`src/rtl/alu_pkg.sv`:
```
// Opcode map, controller states and multiply-mode constants shared by the
// sequential ALU and its multiplier.
package alu_pkg;

  localparam logic [2:0] OP_ADD  = 3'b000;
  localparam logic [2:0] OP_PAS1 = 3'b001;
  localparam logic [2:0] OP_SUB  = 3'b010;
  localparam logic [2:0] OP_PAS2 = 3'b011;
  localparam logic [2:0] OP_MLT  = 3'b100;
  localparam logic [2:0] OP_AND  = 3'b101;
  localparam logic [2:0] OP_OR   = 3'b110;
  localparam logic [2:0] OP_XOR  = 3'b111;

  localparam logic MLT_FULL = 1'b0;
  localparam logic MLT_MOD  = 1'b1;

  typedef enum logic [1:0] {
    ST_IDLE = 2'd0,
    ST_MUL  = 2'd1,
    ST_MODR = 2'd2
  } state_t;

endpackage

```
`src/rtl/alu_mul_seq.sv`:
```
// Iterative unsigned shift-add multiplier: one multiplier bit per clock, LSB
// first, WIDTH iterations after load.
module alu_mul_seq #(
  parameter int WIDTH = 16
) (
  input  logic               clock,
  input  logic               reset,
  input  logic               load,
  input  logic [WIDTH-1:0]   multiplicand,
  input  logic [WIDTH-1:0]   multiplier,
  output logic [2*WIDTH-1:0] product,
  output logic               last
);

  localparam int CW = $clog2(WIDTH);

  logic [WIDTH-1:0]   mcand_reg;
  logic [2*WIDTH-1:0] acc_reg;
  logic [CW-1:0]      count_reg;
  logic               running_reg;
  logic [WIDTH:0]     partial;

  // The low half of the accumulator starts as the multiplier and is shifted
  // out as product bits shift in from the top; product is the post-step value.
  assign partial = {1'b0, acc_reg[2*WIDTH-1:WIDTH]}
                 + (acc_reg[0] ? {1'b0, mcand_reg} : {(WIDTH+1){1'b0}});
  assign product = {partial, acc_reg[WIDTH-1:1]};
  assign last    = running_reg && (count_reg == CW'(WIDTH - 1));

  always_ff @(posedge clock) begin
    if (reset) begin
      running_reg <= 1'b0;
      count_reg   <= '0;
    end else if (load) begin
      mcand_reg   <= multiplicand;
      acc_reg     <= {{WIDTH{1'b0}}, multiplier};
      count_reg   <= '0;
      running_reg <= 1'b1;
    end else if (running_reg) begin
      acc_reg   <= product;
      count_reg <= count_reg + 1'b1;
      if (last) begin
        running_reg <= 1'b0;
      end
    end
  end

endmodule

```
`src/rtl/alu_seq.sv`:
```
// Multi-cycle ALU: single-cycle logic/arith ops, iterative full multiply and
// multiply modulo 2^WIDTH+1 (operand 0 stands for 2^WIDTH), start/busy/done.
module alu_seq
  import alu_pkg::*;
#(
  parameter int WIDTH = 16
) (
  input  logic             clock,
  input  logic             reset,
  input  logic             start,
  input  logic [2:0]       opr,
  input  logic             func,
  input  logic [WIDTH-1:0] var1,
  input  logic [WIDTH-1:0] var2,
  output logic             busy,
  output logic             done,
  output logic [WIDTH-1:0] result,
  output logic [WIDTH-1:0] result_hi,
  output logic             sign,
  output logic             zero
);

  state_t state_reg, state_next;

  logic               func_reg;
  logic [WIDTH-1:0]   a_reg, b_reg;
  logic [2*WIDTH-1:0] prod_reg;

  logic               accept, mul_load, mul_last;
  logic [2*WIDTH-1:0] mul_product;
  logic [WIDTH:0]     simple_wide;
  logic [WIDTH-1:0]   lo_word, hi_word, mod_diff, mod_res;

  assign accept   = start && (state_reg == ST_IDLE);
  assign mul_load = accept && (opr == OP_MLT);
  assign busy     = (state_reg != ST_IDLE);

  alu_mul_seq #(
    .WIDTH(WIDTH)
  ) u_mul (
    .clock        (clock),
    .reset        (reset),
    .load         (mul_load),
    .multiplicand (var1),
    .multiplier   (var2),
    .product      (mul_product),
    .last         (mul_last)
  );

  // Top bit carries the ADD carry / SUB borrow and is 0 for every other op.
  always_comb begin
    simple_wide = '0;
    case (opr)
      OP_ADD:  simple_wide = {1'b0, var1} + {1'b0, var2};
      OP_SUB:  simple_wide = {1'b0, var1} - {1'b0, var2};
      OP_PAS1: simple_wide = {1'b0, var1};
      OP_PAS2: simple_wide = {1'b0, var2};
      OP_AND:  simple_wide = {1'b0, var1 & var2};
      OP_OR:   simple_wide = {1'b0, var1 | var2};
      OP_XOR:  simple_wide = {1'b0, var1 ^ var2};
      default: simple_wide = '0;
    endcase
  end

  // 2^W == -1 mod 2^W+1, so P == L-H; on wrap, +2^W+1 truncates to +1.
  assign lo_word  = prod_reg[WIDTH-1:0];
  assign hi_word  = prod_reg[2*WIDTH-1:WIDTH];
  assign mod_diff = lo_word - hi_word + {{(WIDTH-1){1'b0}}, (lo_word < hi_word)};

  always_comb begin
    mod_res = mod_diff;
    if ((a_reg == '0) && (b_reg == '0)) begin
      mod_res = WIDTH'(1);
    end else if (a_reg == '0) begin
      mod_res = WIDTH'(1) - b_reg;
    end else if (b_reg == '0) begin
      mod_res = WIDTH'(1) - a_reg;
    end
  end

  always_comb begin
    state_next = state_reg;
    case (state_reg)
      ST_IDLE: if (mul_load) state_next = ST_MUL;
      ST_MUL:  if (mul_last) state_next = (func_reg == MLT_MOD) ? ST_MODR : ST_IDLE;
      ST_MODR: state_next = ST_IDLE;
      default: state_next = ST_IDLE;
    endcase
  end

  always_ff @(posedge clock) begin
    if (reset) begin
      state_reg <= ST_IDLE;
      done      <= 1'b0;
      result    <= '0;
      result_hi <= '0;
      sign      <= 1'b0;
      zero      <= 1'b1;
    end else begin
      state_reg <= state_next;
      done      <= 1'b0;

      if (accept) begin
        func_reg <= func;
        a_reg    <= var1;
        b_reg    <= var2;
        if (opr != OP_MLT) begin
          result    <= simple_wide[WIDTH-1:0];
          result_hi <= '0;
          sign      <= simple_wide[WIDTH];
          zero      <= (simple_wide[WIDTH-1:0] == '0);
          done      <= 1'b1;
        end
      end

      if ((state_reg == ST_MUL) && mul_last) begin
        if (func_reg == MLT_FULL) begin
          result    <= mul_product[WIDTH-1:0];
          result_hi <= mul_product[2*WIDTH-1:WIDTH];
          sign      <= 1'b0;
          zero      <= (mul_product[WIDTH-1:0] == '0);
          done      <= 1'b1;
        end else begin
          prod_reg <= mul_product;
        end
      end

      if (state_reg == ST_MODR) begin
        result    <= mod_res;
        result_hi <= '0;
        sign      <= 1'b0;
        zero      <= (mod_res == '0);
        done      <= 1'b1;
      end
    end
  end

endmodule
```
`config.mk`:
```
export PLATFORM = ihp-sg13g2
export DESIGN_NAME = alu_seq
export DESIGN_NICKNAME = d
export VERILOG_FILES = /design/src/rtl/alu_pkg.sv /design/src/rtl/alu_mul_seq.sv /design/src/rtl/alu_seq.sv
export SDC_FILE = /design/constraint.sdc
export NUM_CORES = 1
export LEC_CHECK = 0
export BUFFER_PORTS_ARGS = -buffer_cell sg13g2_buf_2
export CORE_MARGIN = 20
export CORE_UTILIZATION = 30
export DETAILED_ROUTE_END_ITERATION = 16
export PLACE_DENSITY_LB_ADDON = 0.1
export SLEW_MARGIN = 20
export SYNTH_ARGS = -nofsm -noshare
export SYNTH_HDL_FRONTEND = slang
export SYNTH_SLANG_ARGS = --single-unit
export TNS_END_PERCENT = 1
```
`constraint.sdc`:
```
create_clock -name clock -period 8.8 [get_ports clock]
set_clock_uncertainty 0.1 [all_clocks]
set_input_delay 0.88 -clock clock [delete_from_list [all_inputs] [get_ports clock]]
set_output_delay 0.88 -clock clock [all_outputs]
set_load 0.05 [all_outputs]
```
# Yosys cells after proc, flatten, opt, wreduce, memory -nomap -nowiden
# Cells that the tools add are included.
# word_totals
reg_bits	155
latch_bits	0
ramBits	0
rom_bits	0
in_bits	39
out_inout_bits	36
word_cells	99
memories	0
# classes
addsub	8
n_mul	0
div_mod_pow	0
order_cmp	1
n_eq_ne	13
shifts	0
n_mux	37
bitwise_logic	4
reduce_logical	21
# op_table
operator	n
16-bit two-way mux	14
17-bit case mux with 7 select lines	1
16-bit logical NOT	5
32-bit two-way mux	1
1-bit by 16-bit subtractor with 16-bit output, first input constant	2
16-bit by 16-bit adder with 17-bit output	1
16-bit by 17-bit adder with 17-bit output	1
1-bit two-way mux	17
16-bit by 16-bit subtractor with 17-bit output	1
16-bit by 1-bit adder with 16-bit output	1
16-bit AND	1
16-bit < comparator	1
16-bit OR	1
16-bit subtractor	1
16-bit XOR	1
3-bit == test, second input constant	4
2-bit AND reduction	4
3-bit by 2-bit == test with 1-bit output, second input constant	2
2-bit two-way mux	3
1-bit logical AND	5
4-bit by 1-bit adder with 4-bit output, second input constant	1
4-bit == test, second input constant	1
2-bit != test, second input constant	2
2-bit case mux with 2 select lines	1
10 further kinds	12

# Depth between registers and ports, before layout
# Gate-level depths: netlist (run 1).
# depth
ltp_word	8
depth_mapped	22
ltp_nobuf	15

# Cells and area by module
# A second synthesis (run 1) with hierarchy kept.
# hier_totals
hier_cells	1763
hier_area_um2	23434.6
# modules_own_cells
mod	instances	cells_per_inst	area_each_um2	seq_area_each_um2
alu_seq	1	1314	17053.7	4996.9
alu_mul_seq	1	449	6380.9	2596.4

# Worst setup path after synthesis (run 1)
# Ideal clock, no wire load.
# synth_path
kind	input to register
start	input var2[2]
end	register zero
setup_ps	127
arrival_ps	2981
required_ps	8573
setup_slack_ps	5592
cell_stages	19
n_path_buf	5
cell_sequence	buf_2 > or3_1 > buf_1 > or4_1 > buf_1 > nor3_1 > nor2_1 > xnor2_1 > a22oi_1 > buf_1 > nand3_1 > a21o_1 > buf_1 > and3_1 > nor4_1 > and2_1 > and4_1 > a221oi_1 > o21ai_1
# synth_via
elab_chain_len	8
elab_cells_between_ends	12
cone_classes	2 x add/sub; 6 x mux; 3 x bitwise; 1 x reduce/logical
# synth_rtl
element	line_no	rtl
from (decl)	alu_seq.sv:14	input logic [WIDTH-1:0] var2,
16-bit by 16-bit subtractor with 17-bit output, or another cell as far along	alu_seq.sv:55	OP_SUB: simple_wide = {1'b0, var1} - {1'b0, var2};
17-bit case mux with 7 select lines (*)	alu_seq.sv:53	case (opr)
16-bit logical NOT (*)	alu_seq.sv:111	zero <= (simple_wide[WIDTH-1:0] == '0);
1-bit two-way mux (*)	alu_seq.sv:107	if (opr != OP_MLT) begin
1-bit two-way mux (*)	alu_seq.sv:103	if (accept) begin
1-bit two-way mux	alu_seq.sv:117	if (func_reg == MLT_FULL) begin
1-bit two-way mux (*)	alu_seq.sv:116	if ((state_reg == ST_MUL) && mul_last) begin
1-bit two-way mux (*)	alu_seq.sv:128	if (state_reg == ST_MODR) begin
to (signal assigned)	alu_seq.sv:111	
to (signal assigned)	alu_seq.sv:121	zero <= (mul_product[WIDTH-1:0] == '0);
to (signal assigned)	alu_seq.sv:132	zero <= (mod_res == '0);
to (decl)	alu_seq.sv:20	output logic zero
# Every way passes the cells marked *; elsewhere a longest branch is shown, timed or not.
# A chain may end at the register's enable or synchronous reset.

# Worst setup path after layout (run 1)
# layout_path
start	input var1[1]
end	register zero
# layout_via
elab_chain_len	8
elab_cells_between_ends	12
cone_classes	2 x add/sub; 6 x mux; 3 x bitwise; 1 x reduce/logical
# layout_rtl
element	line_no	rtl
from (decl)	alu_seq.sv:13	input logic [WIDTH-1:0] var1,
16-bit by 16-bit subtractor with 17-bit output, or another cell as far along	alu_seq.sv:55	
17-bit case mux with 7 select lines (*)	alu_seq.sv:53	
16-bit logical NOT (*)	alu_seq.sv:111	
1-bit two-way mux (*)	alu_seq.sv:107	
1-bit two-way mux (*)	alu_seq.sv:103	
1-bit two-way mux	alu_seq.sv:117	
1-bit two-way mux (*)	alu_seq.sv:116	
1-bit two-way mux (*)	alu_seq.sv:128	
# Marks and branches as above.

==> run metrics, run 1 <==
Yosys top cell by area dfrbpq_1; Clk pwr share 42.2%; post-route clock period utilization 42.8%; largest family of logic cells by synthesized area simple AND/OR/NAND/NOR gates; CP cell instances buf_2, buf_1, inv_1, o21ai_1, a21oi_1, a221oi_1, a221oi_1, o21ai_1, nand3_1, a21oi_1, a221oi_1, nor2_1, xnor2_1, a221oi_1, and4_1, a221oi_1, o21ai_1; FF+latch count, synth 155; Post-DP HPWL 51.7 mm; measured slew at the worst slew-check pin 0.627 ns; XOR/XNOR share of the synthesized area 7.17%; Final Hold Fails 0; fmax 266 MHz; DRT antenna net count 0; Synth Cell Area 0.0235 sq mm; H-Tree Level Count 5; DIE HEIGHT 320 microns; share of cells above drive strength 1 7.18%; combinational share of power 14.6%; Metal2 usage 18.8%; Clock Latency Late Sink 0.30 ns; CTS tree done; Max VDD drop 1220 uV; Slew headroom 75.0%; mean number of vias per cell 6.35; Max Slew Vio Count 0; Startpoint Class input pin; CTS clk-pin slew, worst paths 0.02 ns; failing checks fanout limit; row count 73; TritonCTS Sinks 155; Mean Syn Cell Area 13.1 sq um; most common flop cell mapped by yosys dfrbpq_1; largest net degree at the start of global routing 17; Psw 622 uW; GPL Wtd Cong 0.506; maximum clock path buffer count 3; final setup violation count 0; GR Util All Layers 7.96%; TNS Setup 0 ns; worst hold path type register to register; vias in the first global route 12,239; die area 0.102 sq mm; Worst EP arrival 3.82 ns; register area share after synthesis 32.3%; CTS resizes 0; multiplexer area fraction after synthesis 4.17%; Hold Slack 0.200 ns; crit path kind input pin to register; synth unique cells 38; DRT iter0 DRCs 724; diodes inserted 0; Worst Setup End Kind register; Metal4 Track Usage GR 0.0125%; power density cells 101 mW/mm^2; Num CTS Buffers 49; Initial Util 30.5%; total gr overflow 0; max cap viols 0; Crit path top cell by count a221oi_1; # Taps 0; drt drc 0; number of warning messages in the yosys log 1; Pint 2010 uW; final worst path period need 3.76 ns; IO buf count 74; Worst path max stage delay 0.51 ns; clock root cell buf_16; Metal3 usage in global routing 13.5%; DR pass1 iterations 5; max-fanout violation count 1; nets 1,971; RSZ-0062 raised after global routing no; I/O pins 75; post-CTS setup buffers 0; Post-Synthesis Cells 1,794; first-pass GRT wire length 92.1 mm; WL/cell 32.5 microns; Switching Fraction 23.6%; Flop pwr share 43.2%; synth top area cells dfrbpq_1 (32%), o21ai_1 (8.0%), buf_1 (6.1%); compound-cell area share of the yosys netlist 19.0%; core area 0.0771 sq mm; crit path max fanout 8; Hold-fix buffers, CTS 0; gr busiest metal Metal2; Critical Path RT 8.86 ns; P_leak 3.28 uW; share of the synthesized area in the top cell type 32.3%; outcome finished, violations left; simple-gate area share of the yosys netlist 26.7%; initial antenna violation count 0; slowest stage cell, crit path a221oi_1; final wirelength 62.9 mm; die width 320 microns; DR vias 12,296; Area Growth Syn to Fin 11.4%
[critical path: cells and delay by family]
kind,cells,cell delay [ns]
xor gates and xnor gates,1,0.12
buffers and inverters,3,0.44
AOI/OAI and AO/OA,10,1.85
and+or+nand+nor,3,0.53
[metal layers]
metal   wire, microns  vias up
Metal4           1720        2
Metal5              7        -
Metal1              -     6326
Metal3          29600      262
Metal2          31600     5706
[kinds of logic (layout without fill, tap and decap cells)]
logic type	count (synthesis)	in the layout
compound gates	445	445
buf+inv	309	296
simple gates	714	714
other cells	1	155
xor+xnor	116	116
flops	155	155
mux	54	54
[placed cells by master (no fill, tap or decap), types with 74 or more instances in the layout]
cell type / count
tiehi: 155
nand2_1: 180
buf_2: 74
nand3_1: 81
xnor2_1: 85
o21ai_1: 207
nor2_1: 142
a21oi_1: 127
buf_1: 112
dfrbpq_1: 155
[synth_stat cells (all sizes together), types with 35 or more instances]
library cell / count
inv: 56
nand2: 181
buf: 253
nor3: 44
o21ai: 207
and2: 61
xnor2: 85
dfrbpq: 155
a221oi: 47
nor4: 40
nand3: 81
a21oi: 129
nand2b: 53
a22oi: 35
nor2: 142
mux2: 54
[worst paths after layout]
kind	from	end	slack (ns)	depth (start not counted)
hold reg to reg	u_mul.acc_reg[23]	u_mul.acc_reg[23]	0.20	2
setup reg to reg	prod_reg[29]	zero	5.06	15
hold / removal	u_mul.acc_reg[23]	u_mul.acc_reg[23]	0.20	2
setup / recovery	var1[1]	zero	5.04	17
[through the flow]
stage	area (sq um)	power [uW]	setup WS (ns)	util [%]	cells
CTS	26200	2650	5.01	33.9	1935
floorplan	24600	1410	5.59	-	1948
finish	26200	2630	5.04	33.9	1935
detailed placement	23900	1530	4.74	31.0	1881
global placement	23900	1530	4.83	31.0	1881
global route	26200	2740	4.64	33.9	1935
[power by group through the flow]
| stage | sequential, uW | combinational (uW) | clock, uW |
|---|---|---|---|
| 3_5_place_dp | 1150 | 385 | 0 |
| 2_1_floorplan | 1090 | 328 | 0 |
| 5_1_grt | 1150 | 432 | 1160 |
| 6_report | 1140 | 384 | 1110 |
| 3_3_place_gp | 1150 | 384 | 0 |
| 4_1_cts | 1140 | 387 | 1120 |
[layout make-up]
cell class / count / area, sq um
clock buffer: 49 / 2220
multi-input combinational: 1329 / 13400
timing repair buffer: 186 / 1480
sequential: 155 / 7590
fill: 5197 / 50900
inverter: 56 / 305
tie: 155 / 1120
clock inverter: 5 / 27.2
No activity file was read; power rests on OpenSTA's default activity.
==> run 2, diff against run 1 <==
- ABC_AREA: unset -> 1
- clock period: 8.8 -> 3.8 ns (I/O delays scaled with it)
==> run metrics, run 2 <==
RSZ-0062 raised after global routing no; mean number of vias per cell 5.76; simple-gate area share of the yosys netlist 27.0%; Final Hold Fails 0; slack of the worst reg-to-reg path 0.43 ns; register area share after synthesis 39.7%; Startpoint Class register; origin of the critical flop-to-flop path a_reg[1]; # Taps 0; drt drc 0; Mean Syn Cell Area 13.0 sq um; Critical Path RT 3.96 ns; IO buf count 74; crit path max fanout 8; TNS Setup 0 ns; worst hold path type input pin to register; Max VDD drop 7820 uV; share of the synthesized area in the top cell type 39.7%; Crit path top cell by count inv_2; Flop pwr share 49.6%; share of cells above drive strength 1 11.6%; GR Util All Layers 7.84%; most frequent cells in the layout nand2_1 (310), o21ai_1 (197), dfrbpq_1 (155), tiehi (155), inv_1 (154); Final Core Density 35.5%; Clock Latency Late Sink 0.38 ns; DIE HEIGHT 292 microns; synth top area cells dfrbpq_1 (40%), nand2_1 (12%), o21ai_1 (9.4%); I/O pins 75; Synth Cell Area 0.0191 sq mm; total gr overflow 0; wire length on Metal2 25.7 mm; max cap viols 0; initial antenna violation count 0; final-layout fill cell count 4,264; TritonCTS Sinks 155; diodes inserted 0; largest net degree at the start of global routing 17; clock root cell buf_8; Hold-fix buffers, CTS 0; Post-DP HPWL 41.9 mm; core area 0.0629 sq mm; Worst Setup End Kind register; die width 292 microns; nets 1,805; fmax 297 MHz; XOR/XNOR share of the synthesized area 5.85%; measured slew at the worst slew-check pin 0.947 ns; FF+latch count, synth 155; Pint 4030 uW; Max Slew Vio Count 0; failing checks fanout limit; max-fanout violation count 1; commonest non-fill, non-tap cell in the layout nand2_1; largest family of logic cells by synthesized area simple AND/OR/NAND/NOR gates; Post-Synthesis Cells 1,471; Switching Fraction 24.2%; number of warning messages in the yosys log 1; GPL Wtd Cong 0.506; Area Growth Syn to Fin 16.9%; Clk pwr share 34.5%; final wirelength 50.5 mm; CTS tree done; CTS clk-pin slew, worst paths 0.03 ns; synth unique cells 37; die area 0.0855 sq mm; vias in the first global route 10,300; P_leak 2.60 uW; DRT antenna net count 0; Post-synth top cells nand2_1 (310), o21ai_1 (197), dfrbpq_1 (155); Worst Hold Path Cells 3; crit path kind register to register; WL/cell 28.5 microns; DR pass1 iterations 4; Worst path max stage delay 0.21 ns; Metal4 wire length 1.55 mm; most frequent cell after synthesis nand2_1; Worst Setup EP zero; Initial Util 30.4%; DRT iter0 DRCs 548; Slew headroom 62.2%; maximum clock path buffer count 3; Metal3 wire len 23.2 mm; multiplexer area fraction after synthesis 0.190%; final worst path period need 3.37 ns; DR vias 10,181; first-pass GRT wire length 74.6 mm; combinational share of power 15.8%; Worst Reg-to-Reg Cells 37; final setup violation count 0; row count 66; power density cells 238 mW/mm^2; Reg area 0.00759 sq mm; most common flop cell mapped by yosys dfrbpq_1; post-route clock period utilization 88.6%; worst r2r dst zero; Num CTS Buffers 49; H-Tree Level Count 5; multi-input gate area in the final layout 0.00985 sq mm; Psw 1290 uW; outcome finished, violations left; Setup crit start a_reg[1]; Yosys top cell by area dfrbpq_1; slowest stage cell, crit path nand2b_2; Worst EP arrival 3.53 ns; compound-cell area share of the yosys netlist 18.5%
==> run 2: cell types whose count changed in the layout (fill, tap and decap cells not counted), moves of 23 or more <==
cell,delta
nand2_1,+130
inv_1,+93
and2_1,-52
mux2_1,-52
buf_1,-38
a221oi_1,-37
buf_16,-33
buf_8,+33
nor4_1,-30
nand2b_1,-29
nor2_1,-25
xnor2_1,-25
nor3_1,-23
==> run 2: through the flow <==
stage / area (sq um) / worst slack, ns / total power [uW] / instances / hold WS, ns
2_1_floorplan: 20200 / 0.867 / 3180 / 1625 / 0.168
3_3_place_gp: 20800 / 0.368 / 3510 / 1715 / 0.180
3_5_place_dp: 20800 / 0.326 / 3510 / 1715 / 0.184
4_1_cts: 22300 / 0.308 / 5360 / 1769 / 0.0522
5_1_grt: 22300 / 0.0962 / 5570 / 1769 / 0.0545
6_report: 22300 / 0.432 / 5310 / 1769 / 0.0835
==> run 2: critical path, delay by kind of cell, from the launching register on <==
kind,cells,cell delay [ns]
AO/OA/AOI/OAI,4,0.20
buffers and inverters,12,0.96
flip-flops,1,0.20
AND/OR/NAND/NOR,21,1.75
==> run 2: area by class of cell <==
type	instances	area share, %
Multi-Input combinational cell	1083	44.1
Sequential cell	155	34.0
Clock buffer	49	6.73
Timing Repair Buffer	149	5.45
Tie cell	155	5.04
Inverter	173	4.55
Clock inverter	5	0.122
==> run 2: how the worst min path moves through the flow <==
| stage | startpoint | end | slack [ns] |
|---|---|---|---|
| 2_1_floorplan | b_reg[8] | b_reg[8] | 0.17 |
| 3_3_place_gp | u_mul.mcand_reg[14] | u_mul.mcand_reg[14] | 0.18 |
| 3_5_place_dp | u_mul.mcand_reg[14] | u_mul.mcand_reg[14] | 0.18 |
| 4_1_cts | func | func_reg | 0.05 |
| 5_1_grt | func | func_reg | 0.05 |
| 6_report | func | func_reg | 0.08 |
==> run 2: logic make-up after synthesis <==
logic type | count (synthesis)
AO/OA/AOI/OAI | 370
XOR/XNOR | 77
buffers and inverters | 232
flip-flops | 155
multiplexers | 2
other | 1
AND/OR/NAND/NOR | 634
==> run 2: repair_timing <==
action	CTS	global route
resized for setup	0	1
setup buffers	0	0
endpoints found under the setup margin	0	1
==> run 2: per-layer routing <==
| layer | vias to the layer above | track usage (%) | part of all wire [%] |
|---|---|---|---|
| Metal1 | 5342 | - | - |
| Metal2 | 4616 | 18.9 | 51 |
| Metal3 | 219 | 13.0 | 46 |
| Metal4 | 4 | 0.0403 | 3.1 |
| Metal5 | - | 0 | 0.15 |
==> run 2: power groups by stage <==
stage / Clock, uW / Sequential, uW / Combinational (uW)
floorplan: 0 / 2610 / 575
global placement: 0 / 2660 / 846
global route: 1950 / 2670 / 955
detailed placement: 0 / 2660 / 846
CTS: 1870 / 2640 / 850
finish: 1840 / 2640 / 841
==> run 3, diff against run 2 <==
--- a/config.mk
+++ b/config.mk
@@ -11,5 +11,6 @@
 export CORE_UTILIZATION = 30
 export DETAILED_ROUTE_END_ITERATION = 16
-export PLACE_DENSITY_LB_ADDON = 0.1
+export PLACE_DENSITY_LB_ADDON = 0.2
+export REMOVE_ABC_BUFFERS = 1
 export SLEW_MARGIN = 20
 export SYNTH_ARGS = -nofsm -noshare
--- a/constraint.sdc
+++ b/constraint.sdc
@@ -3,3 +3,3 @@
 set_input_delay 0.38 -clock clock [delete_from_list [all_inputs] [get_ports clock]]
 set_output_delay 0.38 -clock clock [all_outputs]
-set_load 0.05 [all_outputs]
+set_load 0.005 [all_outputs]
==> run metrics, run 3 (synthesis results as in run 2) <==
DR vias 9,931; die area 0.0855 sq mm; multi-input gate area in the final layout 0.00985 sq mm; final worst path period need 3.40 ns; initial antenna violation count 0; total gr overflow 0; DR pass1 iterations 4; IO buf count 74; # Taps 0; row count 66; maximum clock path buffer count 3; DRT antenna net count 0; I/O pins 75; crit path kind register to register; Worst EP arrival 3.56 ns; final setup violation count 0; CTS tree done; Clock Latency Late Sink 0.38 ns; Switching Fraction 23.3%; TritonCTS Sinks 155; die width 292 microns; Final Hold Fails 0; Clk pwr share 35.0%; Worst Hold Path Cells 3; Startpoint Class register; origin of the critical flop-to-flop path a_reg[1]; slowest stage cell, crit path buf_1; failing checks fanout limit; Setup WS pre-CTS 0.394 ns; measured slew at the worst slew-check pin 0.716 ns; Setup WS post-layout 0.401 ns; drt drc 0; final wirelength 46.4 mm; Worst Setup End Kind register; Num CTS Buffers 49; RSZ-0062 raised after global routing no; Reg area 0.00759 sq mm; CP Buf/Inv Count 10; Max Slew Vio Count 0; worst r2r dst zero; vias in the first global route 10,064; Worst path max stage delay 0.25 ns; Worst Reg-to-Reg Cells 42; commonest non-fill, non-tap cell in the layout nand2_1; TNS Setup 0 ns; largest net degree at the start of global routing 17; crit-path leading delay family simple AND/OR/NAND/NOR gates; post-route clock period utilization 89.4%; Flop pwr share 50.1%; outcome finished, violations left; Hold Slack 0.0874 ns; slack of the worst reg-to-reg path 0.40 ns; crit path max fanout 7; post-CTS setup buffers 0; final-layout fill cell count 4,233; Slew headroom 71.4%; P_leak 2.61 uW; DRT iter0 DRCs 506; Area Growth Syn to Fin 16.9%; Pint 4020 uW; Psw 1220 uW; clock root cell buf_8; Hold-fix buffers, CTS 0; Max VDD drop 10,000 uV; Critical Path RT 3.96 ns; hold_sp func; worst hold path type input pin to register; Crit path top cell by count nand2_2; max-fanout violation count 1; diodes inserted 0; most frequent cells in the layout nand2_1 (310), o21ai_1 (197), dfrbpq_1 (155), tiehi (155), inv_1 (154); nets 1,806; CTS resizes 0; WHS Endpoint func_reg; max cap viols 0; GPL Wtd Cong 0.509; fmax 294 MHz; power density cells 235 mW/mm^2; H-Tree Level Count 5; CTS clk-pin slew, worst paths 0.03 ns; share of cells above drive strength 1 11.5%; combinational share of power 14.9%; core area 0.0629 sq mm; GR Util All Layers 7.17%; WL/cell 26.2 microns; DIE HEIGHT 292 microns; Post-DP HPWL 38.7 mm; Initial Util 30.4%; mean number of vias per cell 5.61; first-pass GRT wire length 69.4 mm
run 3: worst register-to-register path, delay by kind of cell, from the launching register on:
family / cells / stage delay (ns)
buf+inv: 10 / 0.65
flops: 1 / 0.19
compound gates: 7 / 0.47
simple gates: 25 / 1.86
run 3: area by class of cell:
class / count / share of cell area [%]
clock buffers: 49 / 6.73
tie cells: 155 / 5.04
inverters: 173 / 4.55
flip-flops and latches: 155 / 34.0
repair buffers: 150 / 5.47
clock inverters: 5 / 0.122
multi-input cells: 1083 / 44.1
run 3: layer usage:
| layer | routed length [microns] | part of all wire (%) | track usage [%] | vias up |
|---|---|---|---|---|
| Metal5 | 0 | 0 | 0 | - |
| Metal4 | 1390 | 3.0 | 0.277 | 0 |
| Metal3 | 21200 | 46 | 11.8 | 162 |
| Metal2 | 23800 | 51 | 17.2 | 4407 |
| Metal1 | - | - | - | 5362 |
run 3: worst max path at each step:
stage,start,to,slack [ns],depth (start not counted)
finish,a_reg[1],zero,0.40,42
global route,a_reg[2],zero,0.02,38
CTS,a_reg[2],zero,0.38,38
detailed placement,a_reg[1],zero,0.39,38
global placement,a_reg[2],zero,0.43,38
floorplan,u_mul.count_reg[0],result_hi[0],0.36,7
run 3: power by group through the flow:
stage,registers [uW],clock network (uW),logic (uW)
finish,2630,1840,782
global route,2650,1940,894
CTS,2630,1870,793
detailed placement,2650,0,790
global placement,2650,0,781
floorplan,2590,0,543
run 3: through the flow:
step	instance area [sq um]	power [uW]	std cells	utilization [%]
3_3_place_gp	20800	3430	1716	33.1
6_report	22300	5250	1770	35.5
3_5_place_dp	20800	3440	1716	33.1
4_1_cts	22300	5290	1770	35.5
5_1_grt	22300	5490	1770	35.5
2_1_floorplan	19600	3140	1566	-
